File: src/rtl/decode_pipe_control_unit.sv
// Pipelined instruction decoder: one instruction per cycle over valid/ready, registered control bundle,
// with load-use bubbles, post-jump squashing, execute flush, downstream stall and a sticky halt.
module decode_pipe_control_unit #(
    parameter int INSN_WIDTH  = 16,
    parameter int DATA_WIDTH  = 16,
    parameter int REG_WIDTH   = 3,
    parameter int FUNC_WIDTH  = 3,
    parameter int IMM_WIDTH   = 6,
    parameter int FLUSH_SLOTS = 1
) (
    input  logic                  clk,
    input  logic                  reset,
    input  logic [INSN_WIDTH-1:0] _instruction,
    input  logic                  _insnValid,
    output logic                  insnReady,
    input  logic                  _stall,
    input  logic                  _flush,
    input  logic                  _resume,
    output logic                  outValid,
    output logic                  halt,
    output logic                  branch,
    output logic                  jump,
    output logic                  relative,
    output logic [DATA_WIDTH-1:0] destBranchJump,
    output logic [REG_WIDTH-1:0]  regA,
    output logic [REG_WIDTH-1:0]  regB,
    output logic                  regWrite,
    output logic                  muxRI,
    output logic                  overflowWrite,
    output logic                  compareWrite,
    output logic [DATA_WIDTH-1:0] immediateValue,
    output logic [FUNC_WIDTH-1:0] funcCode,
    output logic                  memoryRead,
    output logic                  memoryWrite,
    output logic                  muxMA,
    output logic                  illegal
);

    // state   | meaning
    // RUN     | normal decode, one instruction per cycle
    // SQUASH  | consuming the shadow slots behind a registered JMP
    // HALTED  | HALT registered; waits for a resume pulse

    typedef enum logic [1:0] {
        ST_RUN    = 2'd0,
        ST_SQUASH = 2'd1,
        ST_HALTED = 2'd2
    } state_t;

    typedef struct packed {
        logic                  valid;
        logic                  branch;
        logic                  jump;
        logic                  relative;
        logic [DATA_WIDTH-1:0] dest;
        logic [REG_WIDTH-1:0]  reg_a;
        logic [REG_WIDTH-1:0]  reg_b;
        logic                  reg_write;
        logic                  mux_ri;
        logic                  overflow_write;
        logic                  compare_write;
        logic [DATA_WIDTH-1:0] imm_value;
        logic [FUNC_WIDTH-1:0] func_code;
        logic                  mem_read;
        logic                  mem_write;
        logic                  mux_ma;
        logic                  illegal;
    } bundle_t;

    localparam logic [3:0] OP_ALU  = 4'd0;
    localparam logic [3:0] OP_ADDI = 4'd1;
    localparam logic [3:0] OP_CMP  = 4'd2;
    localparam logic [3:0] OP_LD   = 4'd3;
    localparam logic [3:0] OP_ST   = 4'd4;
    localparam logic [3:0] OP_BR   = 4'd5;
    localparam logic [3:0] OP_JMP  = 4'd6;
    localparam logic [3:0] OP_HALT = 4'd7;

    localparam logic [2:0] SLOTS = 3'(FLUSH_SLOTS);

    state_t        state, state_next;
    logic [2:0]    squash_cnt, squash_cnt_next;
    bundle_t       bundle, bundle_next;
    bundle_t       decoded;

    logic [3:0]            opcode;
    logic [REG_WIDTH-1:0]  field_a;
    logic [REG_WIDTH-1:0]  field_b;
    logic [IMM_WIDTH-1:0]  field_imm;
    logic [DATA_WIDTH-1:0] imm_sext;
    logic                  bubble_needed;
    logic                  accept;

    assign opcode    = _instruction[INSN_WIDTH-1 -: 4];
    assign field_a   = _instruction[INSN_WIDTH-5 -: REG_WIDTH];
    assign field_b   = _instruction[INSN_WIDTH-5-REG_WIDTH -: REG_WIDTH];
    assign field_imm = _instruction[IMM_WIDTH-1:0];
    assign imm_sext  = {{(DATA_WIDTH-IMM_WIDTH){field_imm[IMM_WIDTH-1]}}, field_imm};

    // HALT decodes to an invalid NOP: the halt flag itself comes from the state.
    always_comb begin
        decoded = '0;
        if (opcode > OP_HALT) begin
            decoded.valid   = 1'b1;
            decoded.illegal = 1'b1;
        end else if (opcode != OP_HALT) begin
            decoded.valid     = 1'b1;
            decoded.reg_a     = field_a;
            decoded.reg_b     = field_b;
            decoded.imm_value = imm_sext;
            case (opcode)
                OP_ALU: begin
                    decoded.reg_write      = 1'b1;
                    decoded.overflow_write = 1'b1;
                    decoded.func_code      = _instruction[FUNC_WIDTH-1:0];
                end
                OP_ADDI: begin
                    decoded.reg_write      = 1'b1;
                    decoded.mux_ri         = 1'b1;
                    decoded.overflow_write = 1'b1;
                end
                OP_CMP: begin
                    decoded.compare_write = 1'b1;
                    decoded.func_code     = FUNC_WIDTH'(1);
                end
                OP_LD: begin
                    decoded.mem_read  = 1'b1;
                    decoded.reg_write = 1'b1;
                    decoded.mux_ri    = 1'b1;
                    decoded.mux_ma    = 1'b1;
                end
                OP_ST: begin
                    decoded.mem_write = 1'b1;
                    decoded.mux_ri    = 1'b1;
                end
                OP_BR: begin
                    decoded.branch   = 1'b1;
                    decoded.relative = 1'b1;
                    decoded.dest     = imm_sext;
                end
                OP_JMP: begin
                    decoded.jump = 1'b1;
                    decoded.dest = DATA_WIDTH'(field_imm);
                end
                default: ;
            endcase
        end
    end

    assign bubble_needed = bundle.valid && bundle.mem_read && (opcode <= OP_ST) &&
                           ((field_a == bundle.reg_a) || (field_b == bundle.reg_a));

    // Squash slots are still consumed through the handshake, so SQUASH keeps ready high.
    assign insnReady = (state != ST_HALTED) && !_stall && !_flush && !bubble_needed;
    assign accept    = _insnValid && insnReady;

    always_ff @(posedge clk or posedge reset) begin
        if (reset) begin
            state      <= ST_RUN;
            squash_cnt <= '0;
            bundle     <= '0;
        end else begin
            state      <= state_next;
            squash_cnt <= squash_cnt_next;
            bundle     <= bundle_next;
        end
    end

    always_comb begin
        state_next      = state;
        squash_cnt_next = squash_cnt;
        bundle_next     = bundle;
        if (_flush && state != ST_HALTED) begin
            state_next      = ST_RUN;
            squash_cnt_next = '0;
            bundle_next     = '0;
        end else if (state == ST_HALTED) begin
            if (_resume) state_next = ST_RUN;
        end else if (!_stall) begin
            bundle_next = '0;
            if (accept) begin
                if (state == ST_SQUASH) begin
                    // A squashed JMP does not restart the count; illegal still reports.
                    bundle_next.illegal = decoded.illegal;
                    squash_cnt_next     = squash_cnt - 3'd1;
                    if (squash_cnt == 3'd1) state_next = ST_RUN;
                end else begin
                    bundle_next = decoded;
                    if (opcode == OP_HALT) begin
                        state_next = ST_HALTED;
                    end else if (opcode == OP_JMP && SLOTS != 3'd0) begin
                        state_next      = ST_SQUASH;
                        squash_cnt_next = SLOTS;
                    end
                end
            end
        end
    end

    assign halt           = (state == ST_HALTED);
    assign outValid       = bundle.valid;
    assign branch         = bundle.branch;
    assign jump           = bundle.jump;
    assign relative       = bundle.relative;
    assign destBranchJump = bundle.dest;
    assign regA           = bundle.reg_a;
    assign regB           = bundle.reg_b;
    assign regWrite       = bundle.reg_write;
    assign muxRI          = bundle.mux_ri;
    assign overflowWrite  = bundle.overflow_write;
    assign compareWrite   = bundle.compare_write;
    assign immediateValue = bundle.imm_value;
    assign funcCode       = bundle.func_code;
    assign memoryRead     = bundle.mem_read;
    assign memoryWrite    = bundle.mem_write;
    assign muxMA          = bundle.mux_ma;
    assign illegal        = bundle.illegal;

endmodule

File: config.mk
export PLATFORM = asap7
export DESIGN_NAME = decode_pipe_control_unit
export DESIGN_NICKNAME = d
export VERILOG_FILES = /design/src/rtl/decode_pipe_control_unit.sv
export SDC_FILE = /design/constraint.sdc
export NUM_CORES = 1
export LEC_CHECK = 0
export ABC_CLOCK_PERIOD_IN_PS = 460
export BUFFER_PORTS_ARGS = -buffer_cell BUFx2_ASAP7_75t_R
export CAP_MARGIN = 40
export CORE_ASPECT_RATIO = 1.2
export CORE_UTILIZATION = 56
export CORNER = BC
export DETAILED_ROUTE_END_ITERATION = 8
export HOLD_SLACK_MARGIN = 15.0
export PLACE_DENSITY_LB_ADDON = 0.1
export SLEW_MARGIN = 20
export SYNTH_ARGS = -nofsm -noshare
export SYNTH_HDL_FRONTEND = slang
export SYNTH_SLANG_ARGS = --single-unit
File: constraint.sdc
# times in ps, capacitances in fF
create_clock -name clk -period 460 [get_ports clk]
set_input_delay 46 -clock clk [delete_from_list [all_inputs] [get_ports clk]]
set_output_delay 46 -clock clk [all_outputs]
set_load 2 [all_outputs]
Yosys cells after proc, flatten, opt, wreduce, memory -nomap -nowiden. Cells that the tools add are included.

Flip-flop bits (word level): 58. Latch bits: 0. Memory bits (writable): 0. ROM bits: 0. Input port bits: 22. Output and inout port bits: 55. Word-level logic and storage cells: 100. Memories kept: 0.

Add/sub/neg operators: 1. $mul: 0. Div/mod/pow operators: 0. Magnitude comparators: 2. Equality and inequality tests: 20. Shift operators: 0. Multiplexer cells: 35. Bitwise gates (word level): 0. Reductions and logical operators: 23.

Operators by type and width (count): two-way mux 53 bit (4); two-way mux 52 bit (2); two-way mux 51 bit (1); case mux 16 bit (2 select lines) (1); two-way mux 3 bit (7); two-way mux 2 bit (9); equality test 4 x 3 -> 1 bit, second input constant (4); two-way mux 1 bit (10); AND reduction 5 bit (2); equality test 4 x 2 -> 1 bit, second input constant (2); logical AND 1 bit (8); != test 4 x 3 -> 1 bit, second input constant (2); equality test 3 bit (2); case mux 3 bit (2 select lines) (1); nonzero test 3 bit (2); OR reduction 3 bit (2); nonzero test 5 bit (1); equality test 4 x 1 -> 1 bit, second input constant (1); greater-than comparator 4 x 3 -> 1 bit, second input constant (1); less-or-equal comparator 4 x 3 -> 1 bit, second input constant (1); logical NOT 4 bit (1); != test 2 x 1 -> 1 bit, second input constant (2); equality test 3 x 1 -> 1 bit, second input constant (1); logical NOT 1 bit (3); other kinds (11) (11).

Longest topological paths before layout. Gate-level depths: netlist of the first run.

Depth in word-level cells: 10. Gate-level depth with buffers: 7.

Worst setup path before layout of the first run. No wires, ideal clock.

Kind: reg2out. Start: reg bundle, in the netlist regA[0]. End: out insnReady. Data arrival time: 165.6 ps. Required time: 414.0 ps. Setup slack: 248.4 ps. Cell stages (with the launch flop): 7. Path buffers: 2. Cell sequence: DFFASRHQNx1 > XNOR2x2 > OR3x1 > AO221x1 > BUFx6f > AND2x4 > BUFx12f.

Cells in the longest elaborated chain, start to end: 5. Elaborated cells between the ends (all ways): 6.

RTL lines: start, declared (line 83) `bundle_t bundle, bundle_next;`; start signal, assigned (line 165) `bundle <= bundle_next;`; equality test 3 bit (line 151) `((field_a == bundle.reg_a) || (field_b == bundle.reg_a));`; logical OR 1 bit * (line 151); logical AND 1 bit * (line 150) `assign bubble_needed = bundle.valid && bundle.mem_read && (opcode <= OP_ST) &&`; logical NOT 1 bit * (line 154) `assign insnReady = (state != ST_HALTED) && !_stall && !_flush && !bubble_needed;`; logical AND 1 bit * (line 154); end, declared (line 15) `output logic insnReady,`.

Mark *: on every way between the ends. The rest lies on a longest branch, timed or not.

Worst setup path after layout of the first run. Ends and elaborated chain as after synthesis.

==> reports/results.tsv, run 1 <==
stage	metric	value	unit
grt	first-pass GRT wire length	962	um
floorplanning	Site Rows	29	
critical_path	critical path capture point type	output pin	
drt	vias	2328	
run_status	status	completed	
place	DP Wirelength	494.5	um
final_layout	multi-input combinational cell area	11.74	um2
clock_network	clock transition at the registers of the reported paths	24	ps
critical_path	Critical R2R Launch	state[0]	
timing	max_slew headroom	0.5623	
clock_network	htree depth	2	
place	IO buf count	76	
final_layout	Cell Count, Final, Fillers Out	369	
worst_hold_path	Hold Path Class	input port to flip-flop	
timing	Final Max Tran Viols	0	
drt	final WL	626	um
final_layout	fin util	0.7197	
critical_path	startpoint class of the critical path	flip-flop	
clock_network	CTS tree	done	
place	placed cells	361	
synthesis	Synth top area share	0.4583	
place	GPL Wtd Cong	0.4935	
synthesis	Avg Inst Size Synth	0.1379	um2
power	P per Cell Area	4561	mW/mm2
timing	worst slew pin tran	140.1	ps
timing	Tmin final	279.2	ps
floorplanning	Die H	10.10	um
grt	GR M4 Demand/Resource	0.03299	
place	placed cell area	37.05	um2
grt	Global Route M3 Usage	0.1804	
synthesis	Yosys top cell by area	DFFASRHQNx1	
final_layout	n_diodes	0	
critical_path	worst r2r path cells	5	
drt	drt pass-1 iters	4	
grt	Remaining Overflow, GRT	0	
synthesis	Distinct cells, synth	28	
clock_network	clock sink count	37	
floorplanning	die footprint	88.34	um2
critical_path	Crit Path Class	flip-flop to output pin	
critical_path	required time worst endpoint	414	ps
drt	DR WL/cell	1.696	um
timing	Final Skew	3.266	ps
floorplanning	area of the core	52.43	um2
timing	Fin. Hold Viols	0	
timing	final setup fails	0	
drt	DRC marker count from the first detailed-route iteration	62	
critical_path	largest fanout on the critical path	13	
clock_network	Root Driver	BUFx2	
synthesis	Ys Warns	1	
clock_network	clock latency on the worst-skew pair	37	ps
timing	fin crit share	0.6069	
clock_network	post-CTS resize count	0	
final_layout	Nets	333	
grt	vias in the first global route	2094	
critical_path	launch point of the worst path	regA[0]	
floorplanning	Die Wd	8.748	um
critical_path	Reg-to-Reg End	regA[1]	
floorplanning	io pins	77	
clock_network	Longest Clk Path Bufs	2	
drt	drt drc	0	
final_layout	design area	37.73	um2
grt	largest net degree at the start of global routing	33	
final_layout	share of cells above drive strength 1	0.3794	
critical_path	r2r setup slk	229	ps
final_layout	FILL cells	292	
timing	PnR worst setup slack	180.8	ps
synthesis	Area contributors post-synth	DFFASRHQNx1, AO32x1, BUFx2, INVx1, XNOR2x2	
grt	M2 usage	0.1718	
timing	setup TNS	0	ps
critical_path	CP Capture Point	insnReady	
grt	total track usage	0.08630	
drt	Routed Antenna Nets	0	
run	Max Cap Viol	0	
critical_path	worst path arrival time	233	ps
final_layout	area grow syn2layout	23.30	%
final_layout	Register Area	14.03	um2
timing	RSZ-0062 raised after global routing	false	
power	Max VDD drop	1.099	mV
floorplanning	starting density of the core	0.5837	
grt	GR peak layer	M3	
timing	fmax	3582	MHz
synthesis	Gate Count Post-Synth	222	
synthesis	sequential area share after synthesis	0.4583	
power	P_leak	18.60	nW
clock_network	Num CTS Buffers	5	
drt	Vias/cell	6.309	
synthesis	number of synthesized register bits	37	
synthesis	Synth Cell Area	30.60	um2
place	pre-CTS WS	218.1	ps
final cells by class:
cell class | instances | share of cell area
clock buffer | 7 | 0.01623
inverter | 47 | 0.05448
multi-input combinational | 104 | 0.3111
sequential | 37 | 0.3717
tap | 58 | 0.04482
tie | 37 | 0.04289
timing repair buffer | 79 | 0.1588
power breakdown:
part           leakage, nW  internal (mW)  total [mW]  switching, mW
registers             3.70         0.0694      0.0708        0.00137
logic                 14.5         0.0156      0.0379         0.0224
clock network        0.413         0.0272      0.0634         0.0362
layer usage:
metal	wire, um	vias to the layer above
M1	-	884
M2	207	1230
M3	308	171
M4	71	43
M5	39	0
M6	0	0
M7	0	-
cell families (layout without fill, tap and decap cells):
kind of cell | after synthesis | after routing | synth area share
AOI/OAI and AO/OA | 54 | 54 | 0.2158
xor gates and xnor gates | 7 | 7 | 0.03668
buffers and inverters | 80 | 133 | 0.1567
DFF | 37 | 37 | 0.4583
other | 1 | 37 | 0.001429
and+or+nand+nor | 43 | 43 | 0.1310
worst max-delay path, cell delays in order, from the launching register on:
cell,delay [ps]
DFFASRHQNx1,52
XNOR2x2,29
OR3x1,24
AO221x1,42
AND2x4,29
BUFx2,18
worst min-delay path by stage:
stage                      startpoint                 to  slack [ps]  cells past startpoint
floorplan             _instruction[1]        funcCode[1]          48                      1
global placement    destBranchJump[0]  destBranchJump[0]          46                      2
detailed placement  destBranchJump[3]  destBranchJump[3]          46                      2
CTS                             reset        funcCode[2]          15                      2
global route          _instruction[2]        funcCode[2]          18                      2
finish                _instruction[2]        funcCode[2]          19                      2
through the flow:
| stage | power, mW | hold slack [ps] |
|---|---|---|
| 6_report | 0.1721 | 19.33 |
| 3_5_place_dp | 0.1106 | 46.16 |
| 5_1_grt | 0.1784 | 18.32 |
| 4_1_cts | 0.1732 | 15.04 |
| 3_3_place_gp | 0.1091 | 46.10 |
| 2_1_floorplan | 0.1018 | 47.95 |
cell usage in the layout, fill, tap and decap left out:
cell type	n
AO31x2	2
NOR2x1	5
BUFx8	1
DFFASRHQNx1	37
AO33x2	1
AO22x1	3
AND3x2	1
AO221x1	1
AOI221x1	1
INVx1	47
AND3x1	1
NAND2x1	5
TIEHIx1	37
OA31x2	2
AND5x1	3
OR2x2	1
AO21x1	9
BUFx2	83
XNOR2x2	7
AND2x2	10
BUFx12	1
OR3x1	10
AND2x4	1
OR4x1	1
OA211x2	3
AO32x1	28
OA21x2	4
BUFx6f	1
AND4x1	5
timing repair:
action | 4_1_cts | 5_1_grt
setup buffers | 0 | 0
endpoints found under the hold margin | 0 | 3
hold buffers | 0 | 1
cell usage after synthesis:
| cell | n |
|---|---|
| INVx1 | 47 |
| DFFASRHQNx1 | 37 |
| BUFx2 | 30 |
| AO32x1 | 28 |
| AND2x2 | 10 |
| OR3x1 | 10 |
| AO21x1 | 9 |
| XNOR2x2 | 7 |
| AND4x1 | 5 |
| NAND2x1 | 5 |
| NOR2x1 | 5 |
| OA21x2 | 4 |
| AND5x1 | 3 |
| AO22x1 | 3 |
| OA211x2 | 3 |
| AO31x2 | 2 |
| BUFx6f | 2 |
| OA31x2 | 2 |
| AND2x4 | 1 |
| AND3x1 | 1 |
| AND3x2 | 1 |
| AO221x1 | 1 |
| AO33x2 | 1 |
| AOI221x1 | 1 |
| BUFx12f | 1 |
| OR2x2 | 1 |
| OR4x1 | 1 |
| TIEHIx1 | 1 |
sequential cells by signal, indices dropped and copies added, names as in the netlist, 2 cells and up:
register,cells
destBranchJump,7
immediateValue,6
funcCode,3
regA,3
regB,3
squash_cnt,3
state,2
Note: power is estimated with default switching activity, not from simulation.
==> run 2: changes to the inputs <==
--- a/config.mk
+++ b/config.mk
@@ -5,11 +5,11 @@
 export SDC_FILE = /design/constraint.sdc
 export NUM_CORES = 1
 export LEC_CHECK = 0
-export ABC_CLOCK_PERIOD_IN_PS = 460
+export ABC_CLOCK_PERIOD_IN_PS = 280
 export BUFFER_PORTS_ARGS = -buffer_cell BUFx2_ASAP7_75t_R
 export CAP_MARGIN = 40
 export CORE_ASPECT_RATIO = 1.2
-export CORE_UTILIZATION = 56
+export CORE_UTILIZATION = 52
 export CORNER = BC
 export DETAILED_ROUTE_END_ITERATION = 8
 export HOLD_SLACK_MARGIN = 15.0
==> constraint.sdc (replaced) <==
# times in ps, capacitances in fF
create_clock -name clk -period 280 [get_ports clk]
set_input_delay 28 -clock clk [delete_from_list [all_inputs] [get_ports clk]]
set_output_delay 28 -clock clk [all_outputs]
set_load 2 [all_outputs]
==> reports/results.tsv, run 2 (synthesis results as in run 1) <==
stage	metric	value	unit
floorplanning	die footprint	93.67	um2
timing	setup TNS	0	ps
final_layout	Nets	361	
timing	fin crit share	0.9448	
clock_network	clock latency on the worst-skew pair	39	ps
run_status	status	completed	
final_layout	share of cells above drive strength 1	0.4324	
critical_path	Reg-to-Reg End	regB[0]	
floorplanning	Die Wd	9.003	um
place	placed cells	363	
drt	DR WL/cell	1.693	um
timing	Fin. Hold Viols	0	
critical_path	slowest CP cell	DFFASRHQNx1	
critical_path	CP peak stage delay	53	ps
final_layout	n_diodes	0	
drt	Routed Antenna Nets	0	
place	placed cell area	36.90	um2
power	P per Cell Area	8286	mW/mm2
power	Tot Pwr	0.3309	mW
critical_path	critical path capture point type	output pin	
final_layout	Cell Count, Final, Fillers Out	400	
clock_network	Num CTS Buffers	5	
clock_network	clock sink count	37	
floorplanning	Die H	10.40	um
clock_network	Longest Clk Path Bufs	2	
final_layout	design area	39.93	um2
place	DP Wirelength	500.6	um
timing	max_slew headroom	0.7214	
drt	vias	2523	
timing	Final Skew	3.955	ps
drt	DRC marker count from the first detailed-route iteration	75	
floorplanning	io pins	77	
final_layout	multi-input combinational cell area	11.74	um2
critical_path	launch point of the worst path	regA[1]	
place	GPL Wtd Cong	0.5143	
timing	final setup fails	0	
place	IO buf count	76	
final_layout	Register Area	14.03	um2
drt	Vias/cell	6.308	
final_layout	FILL cells	320	
clock_network	Root Driver	BUFx2	
timing	RSZ-0062 raised after global routing	false	
critical_path	Critical R2R Launch	state[0]	
clock_network	htree depth	2	
worst_hold_path	Hold Path Class	input port to flip-flop	
power	P_leak	19.93	nW
grt	first-pass GRT wire length	1067	um
floorplanning	area of the core	56.42	um2
critical_path	r2r setup slk	51	ps
timing	Tmin final	264.6	ps
final_layout	commonest non-fill, non-tap cell in the layout	BUFx2	
floorplanning	starting density of the core	0.5424	
drt	drt pass-1 iters	4	
grt	vias in the first global route	2321	
critical_path	worst path arrival time	237	ps
drt	final WL	677	um
timing	worst slew pin tran	89.14	ps
critical_path	CP Capture Point	insnReady	
critical_path	worst r2r path cells	5	
clock_network	# Post-CTS Setup Buffers	0	
run	Max Cap Viol	0	
floorplanning	Site Rows	30	
grt	Remaining Overflow, GRT	0	
critical_path	largest fanout on the critical path	13	
final_layout	most frequent cells in the layout	BUFx2, INVx1, DFFASRHQNx1, TIEHIx1, AO32x1	
critical_path	required time worst endpoint	252	ps
drt	drt drc	0	
grt	largest net degree at the start of global routing	38	
timing	Final Max Tran Viols	0	
grt	total track usage	0.08918	
critical_path	startpoint class of the critical path	flip-flop	
power	Max VDD drop	3.497	mV
final_layout	Largest register FFs	7	
critical_path	Crit Path Class	flip-flop to output pin	
critical_path	crit-path cells	XNOR2x2, OR3x1, AO221x1, AND2x4, BUFx2	
clock_network	clock transition at the registers of the reported paths	26	ps
clock_network	CTS tree	done	
timing	fmax	3780	MHz
final_layout	area grow syn2layout	30.49	%
## run 2: how the worst min path moves through the flow
stage,endpoint,start,cells after the start
final,branch,_instruction[12],3
after global routing,branch,_instruction[12],3
after CTS,immediateValue[0],_instruction[0],3
after detailed placement,funcCode[2],_instruction[2],2
after global placement,funcCode[2],_instruction[2],2
after floorplan,funcCode[1],_instruction[1],1
## run 2: critical path: cells and delay by family (launching register included)
kind,cells,cell delay [ps]
AOI/OAI and AO/OA,1,43
buffers and inverters,1,18
xor gates and xnor gates,1,29
DFF,1,53
and+or+nand+nor,2,53
## run 2: layout make-up
| cell class | count | area share |
|---|---|---|
| Inverter | 47 | 0.05148 |
| Clock buffer | 7 | 0.02081 |
| Multi-Input combinational cell | 104 | 0.2939 |
| Timing Repair Buffer | 107 | 0.1961 |
| Tap cell | 60 | 0.04381 |
| Tie cell | 37 | 0.04053 |
| Sequential cell | 37 | 0.3512 |
| Clock inverter | 1 | 0.002191 |
## run 2: power by group
| group | leakage [nW] | internal (mW) | switching, mW |
|---|---|---|---|
| clock network | 0.739 | 0.0747 | 0.0696 |
| registers | 3.70 | 0.114 | 0.00227 |
| logic | 15.5 | 0.0308 | 0.0394 |
## run 2: layer usage
layer | wire, um | track usage
M2 | 215 | 0.1893
M3 | 340 | 0.1817
M4 | 89 | 0.03468
M5 | 32 | 0.03142
M6 | 0 | 0
M7 | 0 | 0
## run 2: through the flow
step                      hold WS [ps]  utilization  setup WS [ps]
after detailed placement         44.79       0.6540          59.45
after global placement           44.34       0.6540          62.73
after floorplan                  29.95            -          75.05
final                            18.58       0.7078          15.44
after global routing             16.44       0.7078          7.830
after CTS                        15.05       0.7052          16.23
## run 2: timing repair
item | CTS | global route
hold endpoints to repair | 36 | 3
hold buffers | 27 | 2
gates resized for setup | 0 | 0
==> run 3: changes to the inputs <==
--- a/config.mk
+++ b/config.mk
@@ -5,11 +5,12 @@
 export SDC_FILE = /design/constraint.sdc
 export NUM_CORES = 1
 export LEC_CHECK = 0
+export ABC_AREA = 1
 export ABC_CLOCK_PERIOD_IN_PS = 280
 export BUFFER_PORTS_ARGS = -buffer_cell BUFx2_ASAP7_75t_R
 export CAP_MARGIN = 40
 export CORE_ASPECT_RATIO = 1.2
-export CORE_UTILIZATION = 52
+export CORE_UTILIZATION = 53
 export CORNER = BC
 export DETAILED_ROUTE_END_ITERATION = 8
 export HOLD_SLACK_MARGIN = 15.0
==> reports/results.tsv, run 3 <==
stage	metric	value	unit
timing	max_slew headroom	0.6437	
drt	Vias/cell	5.842	
drt	drt drc	0	
timing	setup TNS	0	ps
synthesis	asr flop ratio synth	1.000	
floorplanning	io pins	77	
timing	worst slew pin tran	114.0	ps
critical_path	worst path arrival time	243	ps
synthesis	Synth top area share	0.4270	
synthesis	Yosys top cell by area	DFFASRHQNx1	
critical_path	Critical R2R Launch	state[1]	
timing	Fin. Hold Viols	0	
critical_path	r2r setup slk	61	ps
final_layout	design area	41.99	um2
synthesis	Gate Count Post-Synth	240	
floorplanning	die footprint	97.58	um2
floorplanning	Site Rows	31	
synthesis	Distinct cells, synth	31	
critical_path	Reg-to-Reg End	funcCode[1]	
place	placed cell area	39.92	um2
clock_network	CTS tree	done	
drt	Routed Antenna Nets	0	
synthesis	Area contributors post-synth	DFFASRHQNx1, INVx1, OAI22x1, BUFx2, NAND3x1	
clock_network	Num CTS Buffers	5	
grt	total track usage	0.08541	
critical_path	slowest CP cell	DFFASRHQNx1	
place	pre-CTS WS	67.61	ps
critical_path	required time worst endpoint	304	ps
drt	final WL	655	um
clock_network	Longest Clk Path Bufs	2	
clock_network	clock sink count	37	
critical_path	crit-path cells	INVx2, NOR2x1, INVx2, AND3x1, NAND2x1, INVx2, NAND3x1, OAI22x1	
floorplanning	starting density of the core	0.5506	
worst_hold_path	hold depth	3	
place	IO buf count	76	
critical_path	largest fanout on the critical path	12	
final_layout	fin util	0.7038	
timing	final setup fails	0	
power	P_leak	19.89	nW
timing	PnR worst setup slack	60.80	ps
drt	drt pass-1 iters	3	
final_layout	commonest non-fill, non-tap cell in the layout	BUFx2	
timing	Final Max Tran Viols	0	
timing	Final Skew	3.313	ps
critical_path	Crit Path Class	flip-flop to flip-flop	
final_layout	most frequent cells in the layout	BUFx2, INVx1, DFFASRHQNx1, TIEHIx1, NAND2x1	
grt	vias in the first global route	2389	
timing	Tmin final	219.2	ps
floorplanning	Die Wd	9.186	um
grt	first-pass GRT wire length	1077	um
clock_network	htree depth	2	
critical_path	CP Capture Point	funcCode[1]	
timing	fmax	4562	MHz
grt	Remaining Overflow, GRT	0	
run_status	status	completed	
clock_network	clock latency on the worst-skew pair	38	ps
critical_path	startpoint class of the critical path	flip-flop	
critical_path	CP peak stage delay	57	ps
worst_hold_path	Hold Path Origin	_instruction[9]	
drt	vias	2436	
clock_network	clock transition at the registers of the reported paths	25	ps
critical_path	Stages on worst setup path	8	
critical_path	Critical path buffers and inverters	3	
critical_path	launch point of the worst path	state[1]	
final_layout	Largest register FFs	7	
synthesis	Avg Inst Size Synth	0.1369	um2
final_layout	area grow syn2layout	27.83	%
critical_path	Most Frequent Cell on Critical Path	INVx2	
synthesis	synth cell count leaders	INVx1, DFFASRHQNx1, BUFx2	
drt	DRC marker count from the first detailed-route iteration	51	
final_layout	share of cells above drive strength 1	0.3803	
clock_network	# Post-CTS Setup Buffers	0	
synthesis	number of synthesized register bits	37	
synthesis	Synth Cell Area	32.85	um2
power	P per Cell Area	8950	mW/mm2
clock_network	post-CTS resize count	0	
synthesis	Top FF cell, synth	DFFASRHQNx1	
final_layout	n_diodes	0	
critical_path	Worst path top cell family by delay	simple AND/OR/NAND/NOR gates	
critical_path	critical path capture point type	flip-flop	
synthesis	Ys Warns	1	
synthesis	top-count cell post-synth	INVx1	
floorplanning	Die H	10.62	um
synthesis	sequential area share after synthesis	0.4270	
worst_hold_path	Hold Path Class	input port to flip-flop	
critical_path	worst r2r path cells	8	
floorplanning	area of the core	59.66	um2
clock_network	Root Driver	BUFx2	
grt	largest net degree at the start of global routing	20	
drt	DR WL/cell	1.571	um
place	DP Wirelength	513.3	um
timing	fin crit share	0.7829	
power	Max VDD drop	2.496	mV
run	Max Cap Viol	0	
final_layout	Nets	377	
place	GPL Wtd Cong	0.5364	
timing	RSZ-0062 raised after global routing	false	
## run 3: per-stage QoR
stage	power, mW	hold slack (ps)	instances
2_1_floorplan	0.2426	23.30	276
3_3_place_gp	0.2633	38.10	390
3_5_place_dp	0.2642	38.30	390
4_1_cts	0.3772	15.47	416
5_1_grt	0.3895	15.53	417
6_report	0.3758	17.12	417
## run 3: cell families after synthesis
group,synth area share
DFF,0.4270
buffers and inverters,0.1456
xor gates and xnor gates,0.03418
other,0.001332
and+or+nand+nor,0.2037
AOI/OAI and AO/OA,0.1882
## run 3: per-layer routing
layer / track usage / up-vias / routed length [um]
M7: 0 / - / 0
M6: 0 / 0 / 0
M5: 0.03764 / 0 / 40
M4: 0.03009 / 43 / 61
M3: 0.1737 / 159 / 314
M2: 0.1770 / 1297 / 238
M1: - / 937 / -
## run 3: layout make-up
| cell class | instances | area, um2 |
|---|---|---|
| timing repair buffer | 98 | 7.173 |
| multi-input combinational | 117 | 14.00 |
| sequential | 37 | 14.03 |
| clock buffer | 7 | 0.6124 |
| fill | 345 | 17.67 |
| tie | 37 | 1.618 |
| tap | 62 | 1.808 |
| inverter | 59 | 2.756 |
## run 3: how the worst min path moves through the flow
stage / end / slack [ps]
after floorplan: overflowWrite / 23
after CTS: immediateValue[14] / 15
after global placement: branch / 38
after global routing: regB[0] / 16
final: regA[0] / 17
after detailed placement: immediateValue[0] / 38
## run 3: power breakdown
part	total (mW)	switching [mW]	internal [mW]
combinational	0.134	0.0843	0.0493
sequential	0.133	0.00949	0.124
clock	0.109	0.0644	0.0447
total	0.376	0.158	0.218
## run 3: worst register-to-register path: cells and delay by family, from the launching register on
kind	cells	stage delay [ps]
AND/OR/NAND/NOR	4	77
buffers and inverters	3	59
flip-flops	1	57
AO/OA/AOI/OAI	1	13
## run 3: timing repair
action	4_1_cts	5_1_grt
hold endpoints to repair	40	1
hold buffers	19	1
endpoints found under the setup margin	0	0
